--- src/rtl/ch_queue_arbiter_pkg.sv ---
// Shared types and helpers for the ch_queue arbiter family.
package ch_queue_arbiter_pkg;

  localparam int unsigned CHQ_DATA_W = 4;

  typedef enum logic {
    ST_IDLE  = 1'b0,
    ST_BURST = 1'b1
  } arb_state_e;

  // Index of the off-th candidate when the search starts at base.
  function automatic int unsigned rr_index(input int unsigned base,
                                           input int unsigned off,
                                           input int unsigned n);
    return (base + off) % n;
  endfunction

endpackage

--- src/rtl/ch_queue_arbiter_rr_picker.sv ---
// Combinational round-robin picker: first valid requester at or after ptr.
module ch_rr_picker
  import ch_queue_arbiter_pkg::*;
#(
  parameter int unsigned NUM_REQ = 4,
  parameter int unsigned IDX_W   = 2
) (
  input  logic [NUM_REQ-1:0] valid_i,
  input  logic [IDX_W-1:0]   ptr_i,
  output logic [NUM_REQ-1:0] grant_o,
  output logic [IDX_W-1:0]   idx_o,
  output logic               any_o
);

  logic [IDX_W-1:0] k;

  always_comb begin
    grant_o = '0;
    idx_o   = '0;
    any_o   = 1'b0;
    k       = '0;
    for (int unsigned i = 0; i < NUM_REQ; i++) begin
      k = IDX_W'(rr_index(32'(ptr_i), i, NUM_REQ));
      if (!any_o && valid_i[k]) begin
        any_o      = 1'b1;
        idx_o      = k;
        grant_o[k] = 1'b1;
      end
    end
  end

endmodule

--- src/rtl/ch_queue_arbiter.sv ---
// Round-robin arbiter with burst locking feeding one ch_queue enqueue port
// through a single registered output stage.
module ch_queue_arbiter
  import ch_queue_arbiter_pkg::*;
#(
  parameter int unsigned NUM_REQ = 4,
  parameter int unsigned DATA_W  = CHQ_DATA_W,
  parameter int unsigned IDX_W   = 2,
  parameter int unsigned BURST   = 2
) (
  input  logic                      clk,
  input  logic                      reset,
  input  logic [NUM_REQ-1:0]        io_req_valid,
  input  logic [NUM_REQ*DATA_W-1:0] io_req_data,
  output logic [NUM_REQ-1:0]        io_req_ready,
  output logic                      io_enq_valid,
  output logic [DATA_W-1:0]         io_enq_data,
  output logic [IDX_W-1:0]          io_enq_src,
  input  logic                      io_enq_ready,
  output logic                      io_busy
);

  localparam int unsigned CNT_W = $clog2(BURST + 1);

  arb_state_e       state_q, state_d;
  logic [IDX_W-1:0] ptr_q, ptr_d;
  logic [IDX_W-1:0] owner_q, owner_d;
  logic [CNT_W-1:0] cnt_q, cnt_d;
  logic             vld_q, vld_d;
  logic [DATA_W-1:0] data_q, data_d;
  logic [IDX_W-1:0] src_q, src_d;

  logic [NUM_REQ-1:0] grant;
  logic [IDX_W-1:0]   win;
  logic               any;
  logic               load;
  logic               accept;
  logic [CNT_W-1:0]   cnt_n;
  logic [DATA_W-1:0]  win_data;

  ch_rr_picker #(
    .NUM_REQ(NUM_REQ),
    .IDX_W  (IDX_W)
  ) u_picker (
    .valid_i(io_req_valid),
    .ptr_i  (ptr_q),
    .grant_o(grant),
    .idx_o  (win),
    .any_o  (any)
  );

  assign load   = !vld_q | io_enq_ready;
  assign accept = any & load;

  // Reset gating keeps ready low while reset is held, independent of the clock.
  assign io_req_ready = (load & reset) ? grant : '0;

  always_comb begin
    win_data = '0;
    for (int unsigned i = 0; i < NUM_REQ; i++) begin
      if (grant[i]) win_data = io_req_data[i*DATA_W +: DATA_W];
    end
  end

  always_comb begin
    state_d = state_q;
    ptr_d   = ptr_q;
    owner_d = owner_q;
    cnt_d   = cnt_q;
    vld_d   = vld_q;
    data_d  = data_q;
    src_d   = src_q;
    cnt_n   = (state_q == ST_BURST && win == owner_q) ? cnt_q + 1'b1 : CNT_W'(1);
    if (accept) begin
      vld_d   = 1'b1;
      data_d  = win_data;
      src_d   = win;
      owner_d = win;
      if (cnt_n < CNT_W'(BURST)) begin
        ptr_d   = win;
        state_d = ST_BURST;
        cnt_d   = cnt_n;
      end else begin
        ptr_d   = win + 1'b1;
        state_d = ST_IDLE;
        cnt_d   = '0;
      end
    end else if (io_enq_ready) begin
      vld_d = 1'b0;
    end
  end

  always_ff @(posedge clk or negedge reset) begin
    if (!reset) begin
      state_q <= ST_IDLE;
      ptr_q   <= '0;
      owner_q <= '0;
      cnt_q   <= '0;
      vld_q   <= 1'b0;
      data_q  <= '0;
      src_q   <= '0;
    end else begin
      state_q <= state_d;
      ptr_q   <= ptr_d;
      owner_q <= owner_d;
      cnt_q   <= cnt_d;
      vld_q   <= vld_d;
      data_q  <= data_d;
      src_q   <= src_d;
    end
  end

  assign io_enq_valid = vld_q;
  assign io_enq_data  = data_q;
  assign io_enq_src   = src_q;
  assign io_busy      = (state_q == ST_BURST);

endmodule

--- config.mk ---
export PLATFORM = ihp-sg13g2
export DESIGN_NAME = ch_queue_arbiter
export DESIGN_NICKNAME = d
export VERILOG_FILES = /design/src/rtl/ch_queue_arbiter_pkg.sv /design/src/rtl/ch_queue_arbiter_rr_picker.sv /design/src/rtl/ch_queue_arbiter.sv
export SDC_FILE = /design/constraint.sdc
export NUM_CORES = 1
export LEC_CHECK = 0
export ABC_AREA = 1
export BUFFER_PORTS_ARGS = -buffer_cell sg13g2_buf_2
export CAP_MARGIN = 10
export CORE_MARGIN = 30
export CORE_UTILIZATION = 45
export CTS_BUF_LIST = sg13g2_buf_4 sg13g2_buf_8
export CTS_CLUSTER_SIZE = 6
export DETAILED_ROUTE_END_ITERATION = 8
export HOLD_SLACK_MARGIN = 0.08
export PLACE_DENSITY = 0.67
export SYNTH_ARGS = -nofsm -noshare
export SYNTH_HDL_FRONTEND = slang
export SYNTH_SLANG_ARGS = --single-unit
--- constraint.sdc ---
create_clock -name clk -period 1.6 [get_ports clk]
set_input_delay 0.32 -clock clk [delete_from_list [all_inputs] [get_ports clk]]
set_output_delay 0.32 -clock clk [all_outputs]
set_load 0.1 [all_outputs]
* Word level (Yosys, flattened, before mapping)
Cells that the tools add are included.
Word-level totals: output and inout bits 12, bits in registers 12
Operators by class: bitwise logic cells 6, eq/ne operators 1, $add $sub $neg 5, muxes and demuxes 39, reductions and logical operators 13, magnitude comparators 9
Operators with widths (count):
- two-way mux 4 bit | 9
- two-way mux 1 bit | 15
- two-way mux 2 bit | 7
- < comparator 2 x 3 -> 1 bit, second input constant | 4
- OR 4 bit | 3
- binary-select mux 1 bit (select 2 bit) | 4
- demux 1 bit (select 2 bit) | 4
- greater-or-equal comparator 2 x 1 -> 1 bit, second input constant | 4
- logical AND 1 bit | 8
- adder 2 x 1 -> 2 bit, second input constant | 3
- adder 2 bit, second input constant | 2
- logical NOT 1 bit | 4
- AND 1 bit | 2
- == test 2 bit | 1
- < comparator 2 bit, second input constant | 1
- nonzero test 2 bit | 1
- OR 1 bit | 1

* Longest topological paths before layout
Gate-level depths: netlist of the first run.
word-level depth 17, depth in mapped cells 15

* Hierarchy
Synthesis of the first run repeated with hierarchy kept, for this count alone.
Unflattened totals: cells, all modules 182, area, all modules 2037.6 um^2
Modules (own cells, without submodules):
- ch_queue_arbiter | seq. area each 489.9 um^2, cells an instance 92, instances 1, area an instance 1155.8 um^2
- ch_rr_picker | seq. area each 0.0 um^2, cells an instance 90, instances 1, area an instance 881.8 um^2

* Worst setup path after synthesis of the first run
Ideal clock, no wire load.
path kind input port to output port, from in io_req_valid[2], to out io_req_ready[3], slack -0.233 ns, arrival time 1.513 ns, stages 10, data required time 1.280 ns, path through nand2_1 > nand2_2 > nand2_2 > nand2_2 > nand2b_2 > nand2_2 > nand2_1 > nand2_1 > nand2_2 > nor2_1
Between the ends: longest elaborated chain between the ends 13, elaborated cells on any way between the ends 25, those cells by class 16 x mux; 3 x bitwise; 6 x reduce/logical
Ends and longest elaborated chain:
- start, declared | RTL line ch_queue_arbiter.sv:13 | input logic [NUM_REQ-1:0] io_req_valid,
- binary-select mux 1 bit (select 2 bit) | RTL line ch_queue_arbiter_rr_picker.sv:24 | if (!any_o && valid_i[k]) begin
- two-way mux 1 bit (implied by the code) | RTL line ch_queue_arbiter_rr_picker.sv:24
- two-way mux 1 bit | RTL line ch_queue_arbiter_rr_picker.sv:24
- logical NOT 1 bit | RTL line ch_queue_arbiter_rr_picker.sv:24
- logical AND 1 bit | RTL line ch_queue_arbiter_rr_picker.sv:24
- two-way mux 1 bit | RTL line ch_queue_arbiter_rr_picker.sv:24
- logical NOT 1 bit | RTL line ch_queue_arbiter_rr_picker.sv:24
- logical AND 1 bit | RTL line ch_queue_arbiter_rr_picker.sv:24
- two-way mux 1 bit | RTL line ch_queue_arbiter_rr_picker.sv:24
- logical NOT 1 bit | RTL line ch_queue_arbiter_rr_picker.sv:24
- logical AND 1 bit | RTL line ch_queue_arbiter_rr_picker.sv:24
- two-way mux 4 bit * | RTL line ch_queue_arbiter_rr_picker.sv:24
- two-way mux 4 bit * | RTL line ch_queue_arbiter.sv:56 | assign io_req_ready = (load & reset) ? grant : '0;
- end, declared | RTL line ch_queue_arbiter.sv:15 | output logic [NUM_REQ-1:0] io_req_ready,
Mark *: on every way between the ends. The rest lies on a longest branch, timed or not. The select of a mux whose other input is x is not followed.

* Worst setup path in the final report of the first run
from reg ptr_q[0], to out io_req_ready[3]
Between the ends: longest elaborated chain between the ends 13, elaborated cells on any way between the ends 48, those cells by class 3 x add/sub; 8 x order compare; 24 x mux; 3 x bitwise; 10 x reduce/logical
Ends and longest elaborated chain:
- start, declared | RTL line ch_queue_arbiter.sv:26 | logic [IDX_W-1:0] ptr_q, ptr_d;
- start signal, assigned | RTL line ch_queue_arbiter.sv:104 | ptr_q <= ptr_d;
- branches (longest 11 deep; another with < comparator 2 x 3 -> 1 bit)
- two-way mux 4 bit * | RTL line ch_queue_arbiter_rr_picker.sv:24
- two-way mux 4 bit * | RTL line ch_queue_arbiter.sv:56
Mark *: on every way between the ends. The select of a mux whose other input is x is not followed.

==> impl_metrics.toml, run 1 <==
[status]
status = "complete, but fails checks"
failed_checks = "setup timing"

[clock_tree]
clock_sinks = 11
clock_latency_ns = 0.17
cts_max_path_buffers = 2
htreeDepth = 1
cts.reportedPaths.clkPinSlew_ns = 0.04
cts_tree = "built"
clockRootBuffer = "buf_4"
numCtsBuffers = 3

[sta]
skew_ns = 0.00217
min_period_ns = 1.68
setup_ws_ns = -0.0788
fmax_mhz = 596
finalCritPeriodShare = 1.05
max_slew.worst_pin.slew_ns = 0.303
rsz0062_at_grt = "yes"
drv_fanout = 0
report.final.slew_viol_count = 0
setup_viol = 5
hold_viol = 0
relSlewSlack = 0.879

[drt]
via_per_inst = 5.39
detail-route-antenna-nets = 0
routed_wl_mm = 5.12
num_vias = 1282
drt_iter0_drc = 139
avgRoutedWirePerCell_um = 21.5
drc = 0
dr.pass1.iters = 4

[floorplan]
fp.dieH_um = 124
core-area_um2 = 3800
io_pins = 35
tap_cells = 0
start_util = 0.478
dieArea_um2 = 15300
rows = 16
die_x_um = 124

[logic_synthesis]
yosys.area_share.simple = 0.493
synth-seq-cells = 11
synth.area.top_cells = "dfrbpq_1 (30%), nand2_1 (16%), nand2_2 (9.0%), nor2_1 (7.6%), a21oi_1 (7.0%)"
synthMuxAreaShare = 0
syn_avg_cell_area_um2 = 11.3
yosysSeqAreaShare = 0.297
synthCells = 161
synth_xor_area_frac = 0.0160
synth.distinct_cells = 24
synth_area_um2 = 1820
ys_warn_count = 1
yosys.area.top_type = "dfrbpq_1"
synth_nets = 184
synth_top_area_share = 0.297
synth_comb_area_leader = "simple AND/OR/NAND/NOR gates"
synth_compound_area_frac = 0.107

[power_and_ir_drop]
powerDensity_nw_per_um2 = 1060
leakagePower_nw = 92.1
ir_drop_mv = 10.6

[global_routing]
grt_overflow = 0
track_usage = 0.0437
grt_pass1_vias = 1277
grt_pass1_wl_mm = 7.82
grt_max_degree = 9
antenna_found_initial = 0

[worst_setup_path]
cp_max_fo = 8
path_common_cell = "nor2_2"
crit_chain = "buf_1 > xnor2_1 > nand2_2 > buf_1 > nand3_1 > nor2_2 > nor2_2 > nand2_1 > nand2_2 > nor2_2 > buf_16"
path_class = "reg2out"
crit_arrival_ns = 1.36
cp-start-kind = "register"
cp_slowest_cell = "dfrbpq_2"
cp_top_family = "simple AND/OR/NAND/NOR gates"
slowest_delay_ns = 0.23
required_ns = 1.28
path_buf_inv = 3
end_kind = "output pin"

[finish]
drive_gt1_frac = 0.349
n_antenna_cell = 0
area_growth_pct = 46.8
final_nets = 262
final_util = 0.701

[placement]
portBuffers = 34
gp_congestion = 0.568
dp_slack_ns = 0.0601
hpwl_mm = 3.85

[job]
drv_cap = 0

[hold_path]
hold_path_class = "in2reg"
## registers in the layout (all words and copies together), names as in the netlist
register	flops
ptr_q	2
io_busy	1
io_enq_valid	1
cnt_q	1
io_enq_data	4
owner_q	2
## cells in the mapped netlist
library cell  count
inv_2             2
nor3_1            2
o21ai_1           6
nor2b_1           4
nor2_2            2
buf_8             1
and3_1            1
xnor2_1           1
nand2_2          15
a21oi_1          14
inv_4             1
a21o_1            1
xor2_1            1
buf_4             1
nand3_1          14
nand4_1           3
nand2b_2          1
nor2_1           19
nor2b_2           1
nand2b_1          3
inv_1            16
dfrbpq_1         11
nand2_1          40
buf_2             1
## through the flow
step	hold slack (ns)	TNS [ns]	instance area, um2	instances	power (mW)
after CTS	0.304	-0.0593	2540	227	2.65
after global routing	0.309	-1.54	2670	238	3.03
after global placement	0.290	0	2310	202	2.34
after detailed placement	0.296	0	2310	202	2.37
final	0.307	-0.292	2670	238	2.82
after floorplan	0.278	0	1830	161	1.91
## final cells by class
type	instances	area [um2]
Multi-Input combinational cell	128	1190
Fill cell	192	1140
Timing Repair Buffer	76	764
Sequential cell	11	541
Inverter	19	120
Clock buffer	3	43.5
Clock inverter	1	5.44
## worst paths after layout
check | start | slack, ns | cells past startpoint | endpoint
worst max-delay path | ptr_q[0] | -0.08 | 11 | io_req_ready[3]
worst min-delay path | io_enq_ready | 0.31 | 2 | io_enq_valid
worst max register to register | ptr_q[0] | -0.01 | 16 | ptr_q[1]
worst min register to register | cnt_q[0] | 0.31 | 2 | cnt_q[0]
max in group asynchronous | reset | 0.95 | 2 | ptr_q[1]
min in group asynchronous | reset | 0.36 | 1 | io_enq_data[1]
## layer usage
| layer | vias up | global-route usage | wire (um) |
|---|---|---|---|
| Metal1 | 674 | - | - |
| Metal2 | 567 | 0.108 | 2640 |
| Metal3 | 41 | 0.0708 | 2270 |
| Metal4 | 0 | 0 | 201 |
| Metal5 | - | 0 | 0 |
## report_power, final
group          internal, mW  switching, mW
clock network        0.0707         0.0572
logic                 0.756           1.31
registers             0.555         0.0713
total                  1.38           1.44
## cells in the final DEF, fill, tap and decap left out, drive strengths merged
master	synthesis	final
xnor2	1	1
a21oi	14	14
a21o	1	1
xor2	1	1
nand2	55	55
nand3	14	14
and3	1	1
buf	3	79
nand4	3	3
inv	19	20
nor2	21	21
nand2b	4	4
nor3	2	2
nor2b	5	5
o21ai	6	6
dfrbpq	11	11
## timing repair
item / CTS / global route
resized for setup: 6 / 15
setup endpoints to repair: 4 / 12
hold buffers: 0 / 0
hold endpoints to repair: 0 / 0
setup buffers: 21 / 14
pin swaps: 7 / 11
## kinds of logic (layout without fill, tap and decap cells)
| group | Yosys count | in the layout |
|---|---|---|
| buffers and inverters | 22 | 99 |
| AO/OA/AOI/OAI | 21 | 21 |
| XOR/XNOR | 2 | 2 |
| flip-flops | 11 | 11 |
| AND/OR/NAND/NOR | 105 | 105 |
Note: power is estimated with default switching activity, not from simulation.
==> run 2: changes to the inputs <==
--- a/config.mk
+++ b/config.mk
@@ -14,7 +14,8 @@
 export CTS_CLUSTER_SIZE = 6
 export DETAILED_ROUTE_END_ITERATION = 8
 export HOLD_SLACK_MARGIN = 0.08
-export PLACE_DENSITY = 0.67
+export PLACE_DENSITY = 0.69
 export SYNTH_ARGS = -nofsm -noshare
 export SYNTH_HDL_FRONTEND = slang
+export SYNTH_HIERARCHICAL = 1
 export SYNTH_SLANG_ARGS = --single-unit
==> run 2 against run 1 <==
Against the previous run:
- the flow still finishes with violations (setup timing)
- cell count grew 1.7%
- utilization shrank 8.0 points
- sequential share of layout area shrank 1.7 points
- register-to-register slack gained 0.16 ns
- non-clock buffer count shrank 15
- wire length shrank 4.2%
- final area shrank 0.14%
- sequential cell count shrank 1
- maximum frequency grew 3.5%
- synthesized cell count grew 13%
- critical endpoint unchanged
- largest power group unchanged
==> impl_metrics.toml, run 2 <==
[worst_setup_path]
rr_endpoint = "io_enq_data[2]"
cp_max_fo = 7
cp_num_cells = 9
crit_arrival_ns = 1.30
end_kind = "output pin"
cp_slowest_cell = "dfrbpq_2"
worstReg2RegStart = "ptr_q[0]"
reg2reg_depth = 13
path_class = "reg2out"
crit_start = "ptr_q[0]"
required_ns = 1.28
crit_chain = "buf_8 > xnor2_1 > nand2_2 > nand2_2 > nor2_2 > nand3_1 > nand3_1 > nor2b_2 > buf_16"
r2r_slack_ns = 0.15
slowest_delay_ns = 0.20
path_buf_inv = 2
cp_top_family = "simple AND/OR/NAND/NOR gates"
cp-start-kind = "register"
critPathCapture = "io_req_ready[3]"

[power_and_ir_drop]
clkPwrFrac = 0.046
p_sw_mw = 1.39
pwr-share-seq = 0.213
powerDensity_nw_per_um2 = 1010
leakagePower_nw = 120
combPwrFrac = 0.742
internal_power_mw = 1.30
p_sw_frac = 0.515
ir_drop_mv = 7.83

[floorplan]
tap_cells = 0
start_util = 0.475
fp.dieH_um = 127
rows = 17
dieArea_um2 = 16200
core-area_um2 = 4290
io_pins = 35
die_x_um = 127

[logic_synthesis]
yosys.area.top_type = "dfrbpq_1"
synth_nets = 205
synth_top_area_share = 0.240
synthFlopType = "dfrbpq_1"
synth_most_common_cell = "nand2_1"
synth_area_um2 = 2040
ys_warn_count = 4
yosysSeqAreaShare = 0.240
synth.area.top_cells = "dfrbpq_1 (24%), nand2_1 (20%), nand3_1 (7.6%), nand2_2 (7.5%), inv_1 (6.7%)"
netlist_top_cells_count = "nand2_1 (55), inv_1 (25), nand3_1 (17)"
synthCells = 182
syn_avg_cell_area_um2 = 11.2
synth.distinct_cells = 21
synth-seq-cells = 10

[clock_tree]
htreeDepth = 1
clock_latency_ns = 0.17
cts_max_path_buffers = 2
numCtsBuffers = 3
cts_tree = "built"
cts.reportedPaths.clkPinSlew_ns = 0.04
clock_sinks = 10
clockRootBuffer = "buf_4"

[sta]
relSlewSlack = 0.913
skew_ns = 0.00632
rsz0062_at_grt = "yes"
setup-tns-final_ns = -0.0363
hold_viol = 0
drv_fanout = 0
min_period_ns = 1.62
fmax_mhz = 617
setup_viol = 3
finalCritPeriodShare = 1.01
setup_ws_ns = -0.0219
max_slew.worst_pin.slew_ns = 0.219
holdWs_ns = 0.296
report.final.slew_viol_count = 0

[placement]
gp_congestion = 0.489
hpwl_mm = 4.13
dpl.cell_count = 225
portBuffers = 34

[finish]
area_growth_pct = 30.6
drive_gt1_frac = 0.331
layout_common_cells = "nand2_1 (49), buf_2 (31), buf_1 (24)"
final_nets = 266
layout_commonest_cell = "nand2_1"
n_antenna_cell = 0
final_cells = 242
largest_reg_flops = 4

[drt]
routed_wl_mm = 4.90
drc = 0
wl_metal4_um = 159
metal3WireLength_mm = 1.92
detail-route-antenna-nets = 0
num_vias = 1259
dr.pass1.iters = 5
drt-metal2-wl_mm = 2.82
avgRoutedWirePerCell_um = 20.2
via_per_inst = 5.20
drt_iter0_drc = 66

[status]
status = "complete, but fails checks"
failed_checks = "setup timing"

[global_routing]
grt_max_degree = 9
grt_pass1_wl_mm = 7.52
grt_pass1_vias = 1258
track_usage = 0.0408
grt_overflow = 0
antenna_found_initial = 0

[hold_path]
hold_path_class = "reg2reg"

[job]
drv_cap = 0
run 2: cell type report:
type / instances / area, um2
clock inverter: 1 / 5.44
timing repair buffer: 61 / 675
sequential: 10 / 494
clock buffer: 3 / 43.5
inverter: 27 / 180
multi-input combinational: 140 / 1260
fill: 253 / 1630
run 2: repair_timing:
item                       4_1_cts  5_1_grt
setup endpoints to repair        4        7
hold buffers                     0        0
gates resized for setup          1        2
gates cloned                     0        0
setup buffers                    9        4
pin swaps                        3        6
run 2: kinds of logic (layout without fill, tap and decap cells):
kind of cell,count (synthesis),in the layout,synth area share
AOI/OAI and AO/OA,20,20,0.0917
xor gates and xnor gates,4,4,0.0285
buffers and inverters,32,92,0.160
DFF,10,10,0.240
and+or+nand+nor,116,116,0.479
run 2: worst register-to-register path, stage by stage (launching register included):
cell and delay (ns):
dfrbpq_2 0.20, buf_8 0.09, xnor2_1 0.14, nand2_2 0.05
nand2_2 0.09, nor2_2 0.12, nand3_1 0.09, nand3_1 0.06
buf_1 0.15, nor3_1 0.08, o21ai_1 0.11, nand2_1 0.07
nand2_1 0.04, nand2_1 0.05
run 2: layer usage:
metal / vias to the layer above / track usage / share of wire
Metal5: - / 0 / 0
Metal4: 0 / 0 / 0.032
Metal3: 43 / 0.0577 / 0.39
Metal2: 519 / 0.112 / 0.58
Metal1: 697 / - / -
run 2: power groups by stage:
stage / Combinational [mW] / Sequential, mW / Clock (mW)
finish: 2.00 / 0.573 / 0.123
detailed placement: 1.86 / 0.589 / 0
global route: 2.17 / 0.585 / 0.131
global placement: 1.82 / 0.584 / 0
CTS: 1.94 / 0.577 / 0.126
floorplan: 1.23 / 0.843 / 0
run 2: metrics by stage:
step                       util  cell area (um2)  power [mW]  setup WS (ns)
after detailed placement  0.583             2500        2.45       -0.00135
after CTS                 0.612             2630        2.64        -0.0330
final                     0.621             2660        2.69        -0.0219
after global routing      0.621             2660        2.89         -0.137
after floorplan               -             2090        2.08        -0.0195
after global placement    0.583             2500        2.40         0.0474
run 2: how the worst min path moves through the flow:
stage                         from              to  slack, ns  cells after the start
floorplan                 ptr_q[0]        ptr_q[0]       0.30                      2
global placement    io_enq_data[2]  io_enq_data[2]       0.28                      2
detailed placement  io_enq_data[1]  io_enq_data[1]       0.29                      2
CTS                 io_enq_data[1]  io_enq_data[1]       0.30                      2
global route        io_enq_data[3]  io_enq_data[3]       0.31                      2
finish              io_enq_data[1]  io_enq_data[1]       0.30                      2
==> run 3: changes to the inputs <==
--- a/config.mk
+++ b/config.mk
@@ -14,7 +14,7 @@
 export CTS_CLUSTER_SIZE = 6
 export DETAILED_ROUTE_END_ITERATION = 8
 export HOLD_SLACK_MARGIN = 0.08
-export PLACE_DENSITY = 0.69
+export PLACE_DENSITY_LB_ADDON = 0.08
 export SYNTH_ARGS = -nofsm -noshare
 export SYNTH_HDL_FRONTEND = slang
 export SYNTH_HIERARCHICAL = 1
==> run 3 against run 2 <==
Against the previous run:
- the flow still finishes with violations (setup timing)
- sequential cell count is the same
- clock skew shrank 0.0052 ns
- clock power is essentially flat
- final area grew 6.3%
- cell count grew 2.5%
- clock-buffer cell count is the same
- combinational power grew 12%
- first-iteration DRC count grew 52%
- via count grew 4.0%
- register-to-register slack lost 0.17 ns
- worst hold slack lost 0.0041 ns
- largest power group unchanged
==> impl_metrics.toml, run 3 (synthesized netlist as in run 2, its figures left out) <==
[status]
status = "complete, but fails checks"
failed_checks = "setup timing"

[clock_tree]
holdBufCountCts = 0
clock_sinks = 10
cts_max_path_buffers = 2
numCtsBuffers = 3
clockRootBuffer = "buf_4"
cts_tree = "built"
htreeDepth = 1
clock_latency_ns = 0.17
cts.reportedPaths.clkPinSlew_ns = 0.04

[drt]
routed_wl_mm = 5.24
wl_metal4_um = 259
avgRoutedWirePerCell_um = 21.1
via_per_inst = 5.28
detail-route-antenna-nets = 0
metal3WireLength_mm = 2.10
drt_iter0_drc = 100
num_vias = 1309
drt-metal2-wl_mm = 2.88
dr.pass1.iters = 4
drc = 0

[worst_setup_path]
slowest_delay_ns = 0.27
crit_chain = "buf_1 > xnor2_1 > nand2_2 > nand2_2 > nor2_2 > nand3_1 > nand3_1 > nor2b_2 > buf_16"
path_class = "reg2out"
cp_num_cells = 9
cp_top_family = "simple AND/OR/NAND/NOR gates"
cp_slowest_cell = "dfrbpq_2"
end_kind = "output pin"
path_buf_inv = 2
crit_arrival_ns = 1.38
required_ns = 1.28
cp-start-kind = "register"
reg2reg_depth = 14
cp_max_fo = 7

[finish]
nFillCells = 219
n_antenna_cell = 0
final_nets = 272
largest_reg_flops = 4
area_growth_pct = 38.8
multi_input_area_um2 = 1330
drive_gt1_frac = 0.403
final_cells = 248
layout_commonest_cell = "nand2_1"
seq_area_um2 = 492
final_cell_area_um2 = 2830
layout_common_cells = "nand2_1 (42), buf_2 (33), nand2_2 (27), buf_1 (27)"

[sta]
finalCritPeriodShare = 1.06
setup_viol = 10
hold_viol = 0
min_period_ns = 1.70
drv_fanout = 0
fmax_mhz = 588
report.final.slew_viol_count = 0
setup_ws_ns = -0.100
rsz0062_at_grt = "yes"
max_slew.worst_pin.slew_ns = 0.222
relSlewSlack = 0.911
skew_ns = 0.00115

[job]
drv_cap = 0

[power_and_ir_drop]
combPwrFrac = 0.759
internal_power_mw = 1.43
clkPwrFrac = 0.042
ir_drop_mv = 13.3
p_sw_mw = 1.50
p_sw_frac = 0.513
pwr-share-seq = 0.199
leakagePower_nw = 115
powerDensity_nw_per_um2 = 1040
p_total_mw = 2.93

[floorplan]
fp.dieH_um = 127
rows = 17
start_util = 0.475
core-area_um2 = 4290
dieArea_um2 = 16200
tap_cells = 0
io_pins = 35
die_x_um = 127

[global_routing]
antenna_found_initial = 0
grt_max_degree = 9
track_usage = 0.0409
grt_pass1_wl_mm = 7.59
grt_pass1_vias = 1254
grt_overflow = 0

[hold_path]
holdPathStages = 2
hold_path_class = "reg2reg"

[placement]
hpwl_mm = 4.10
gp_congestion = 0.529
portBuffers = 34
dpl.cell_count = 225
placed_cell_area_um2 = 2490
[run 3: final cells by class]
type                       count  area share
timing repair buffer          67       0.272
clock inverter                 1     0.00192
multi-input combinational    140       0.470
clock buffer                   3      0.0154
sequential                    10       0.174
inverter                      27      0.0667
[run 3: path summary, 6_finish.rpt]
path,endpoint,slack [ns],startpoint
max reg2reg,ptr_q[1],-0.02,ptr_q[0]
max in group asynchronous,owner_q[0],0.99,reset
min in group asynchronous,ptr_q[0],0.36,reset
max,io_req_ready[1],-0.10,ptr_q[0]
min,io_enq_data[1],0.29,io_enq_data[1]
min reg2reg,io_enq_data[1],0.29,io_enq_data[1]
[run 3: what timing repair did]
item | 4_1_cts | 5_1_grt
gates resized for setup | 7 | 24
setup buffers | 11 | 9
pin swaps | 8 | 21
setup endpoints to repair | 6 | 11
[run 3: power by group through the flow]
stage	Clock, mW	Combinational, mW	Sequential [mW]
2_1_floorplan	0	1.23	0.843
3_3_place_gp	0	1.80	0.584
3_5_place_dp	0	1.85	0.588
4_1_cts	0.128	1.98	0.585
5_1_grt	0.136	2.41	0.594
6_report	0.124	2.23	0.585
[run 3: tightest hold or removal path: stages, from the launching register on]
cell      delay, ns
dfrbpq_1       0.18
nand2_1        0.04
nand2_1        0.04
[run 3: layer usage]
metal   vias up  share of wire  global-route usage
Metal3       56           0.40              0.0610
Metal1      709              -                   -
Metal4        0          0.049                   0
Metal5        -              0                   0
Metal2      544           0.55               0.108
[run 3: metrics by stage]
step / setup WS (ns) / hold slack [ns] / utilization / TNS, ns
after floorplan: -0.0195 / 0.302 / - / -0.0196
after global placement: 0.0562 / 0.282 / 0.580 / 0
after detailed placement: -0.00849 / 0.285 / 0.580 / -0.00849
after CTS: -0.0896 / 0.297 / 0.617 / -0.308
after global routing: -0.229 / 0.307 / 0.660 / -1.95
final: -0.100 / 0.291 / 0.660 / -0.426
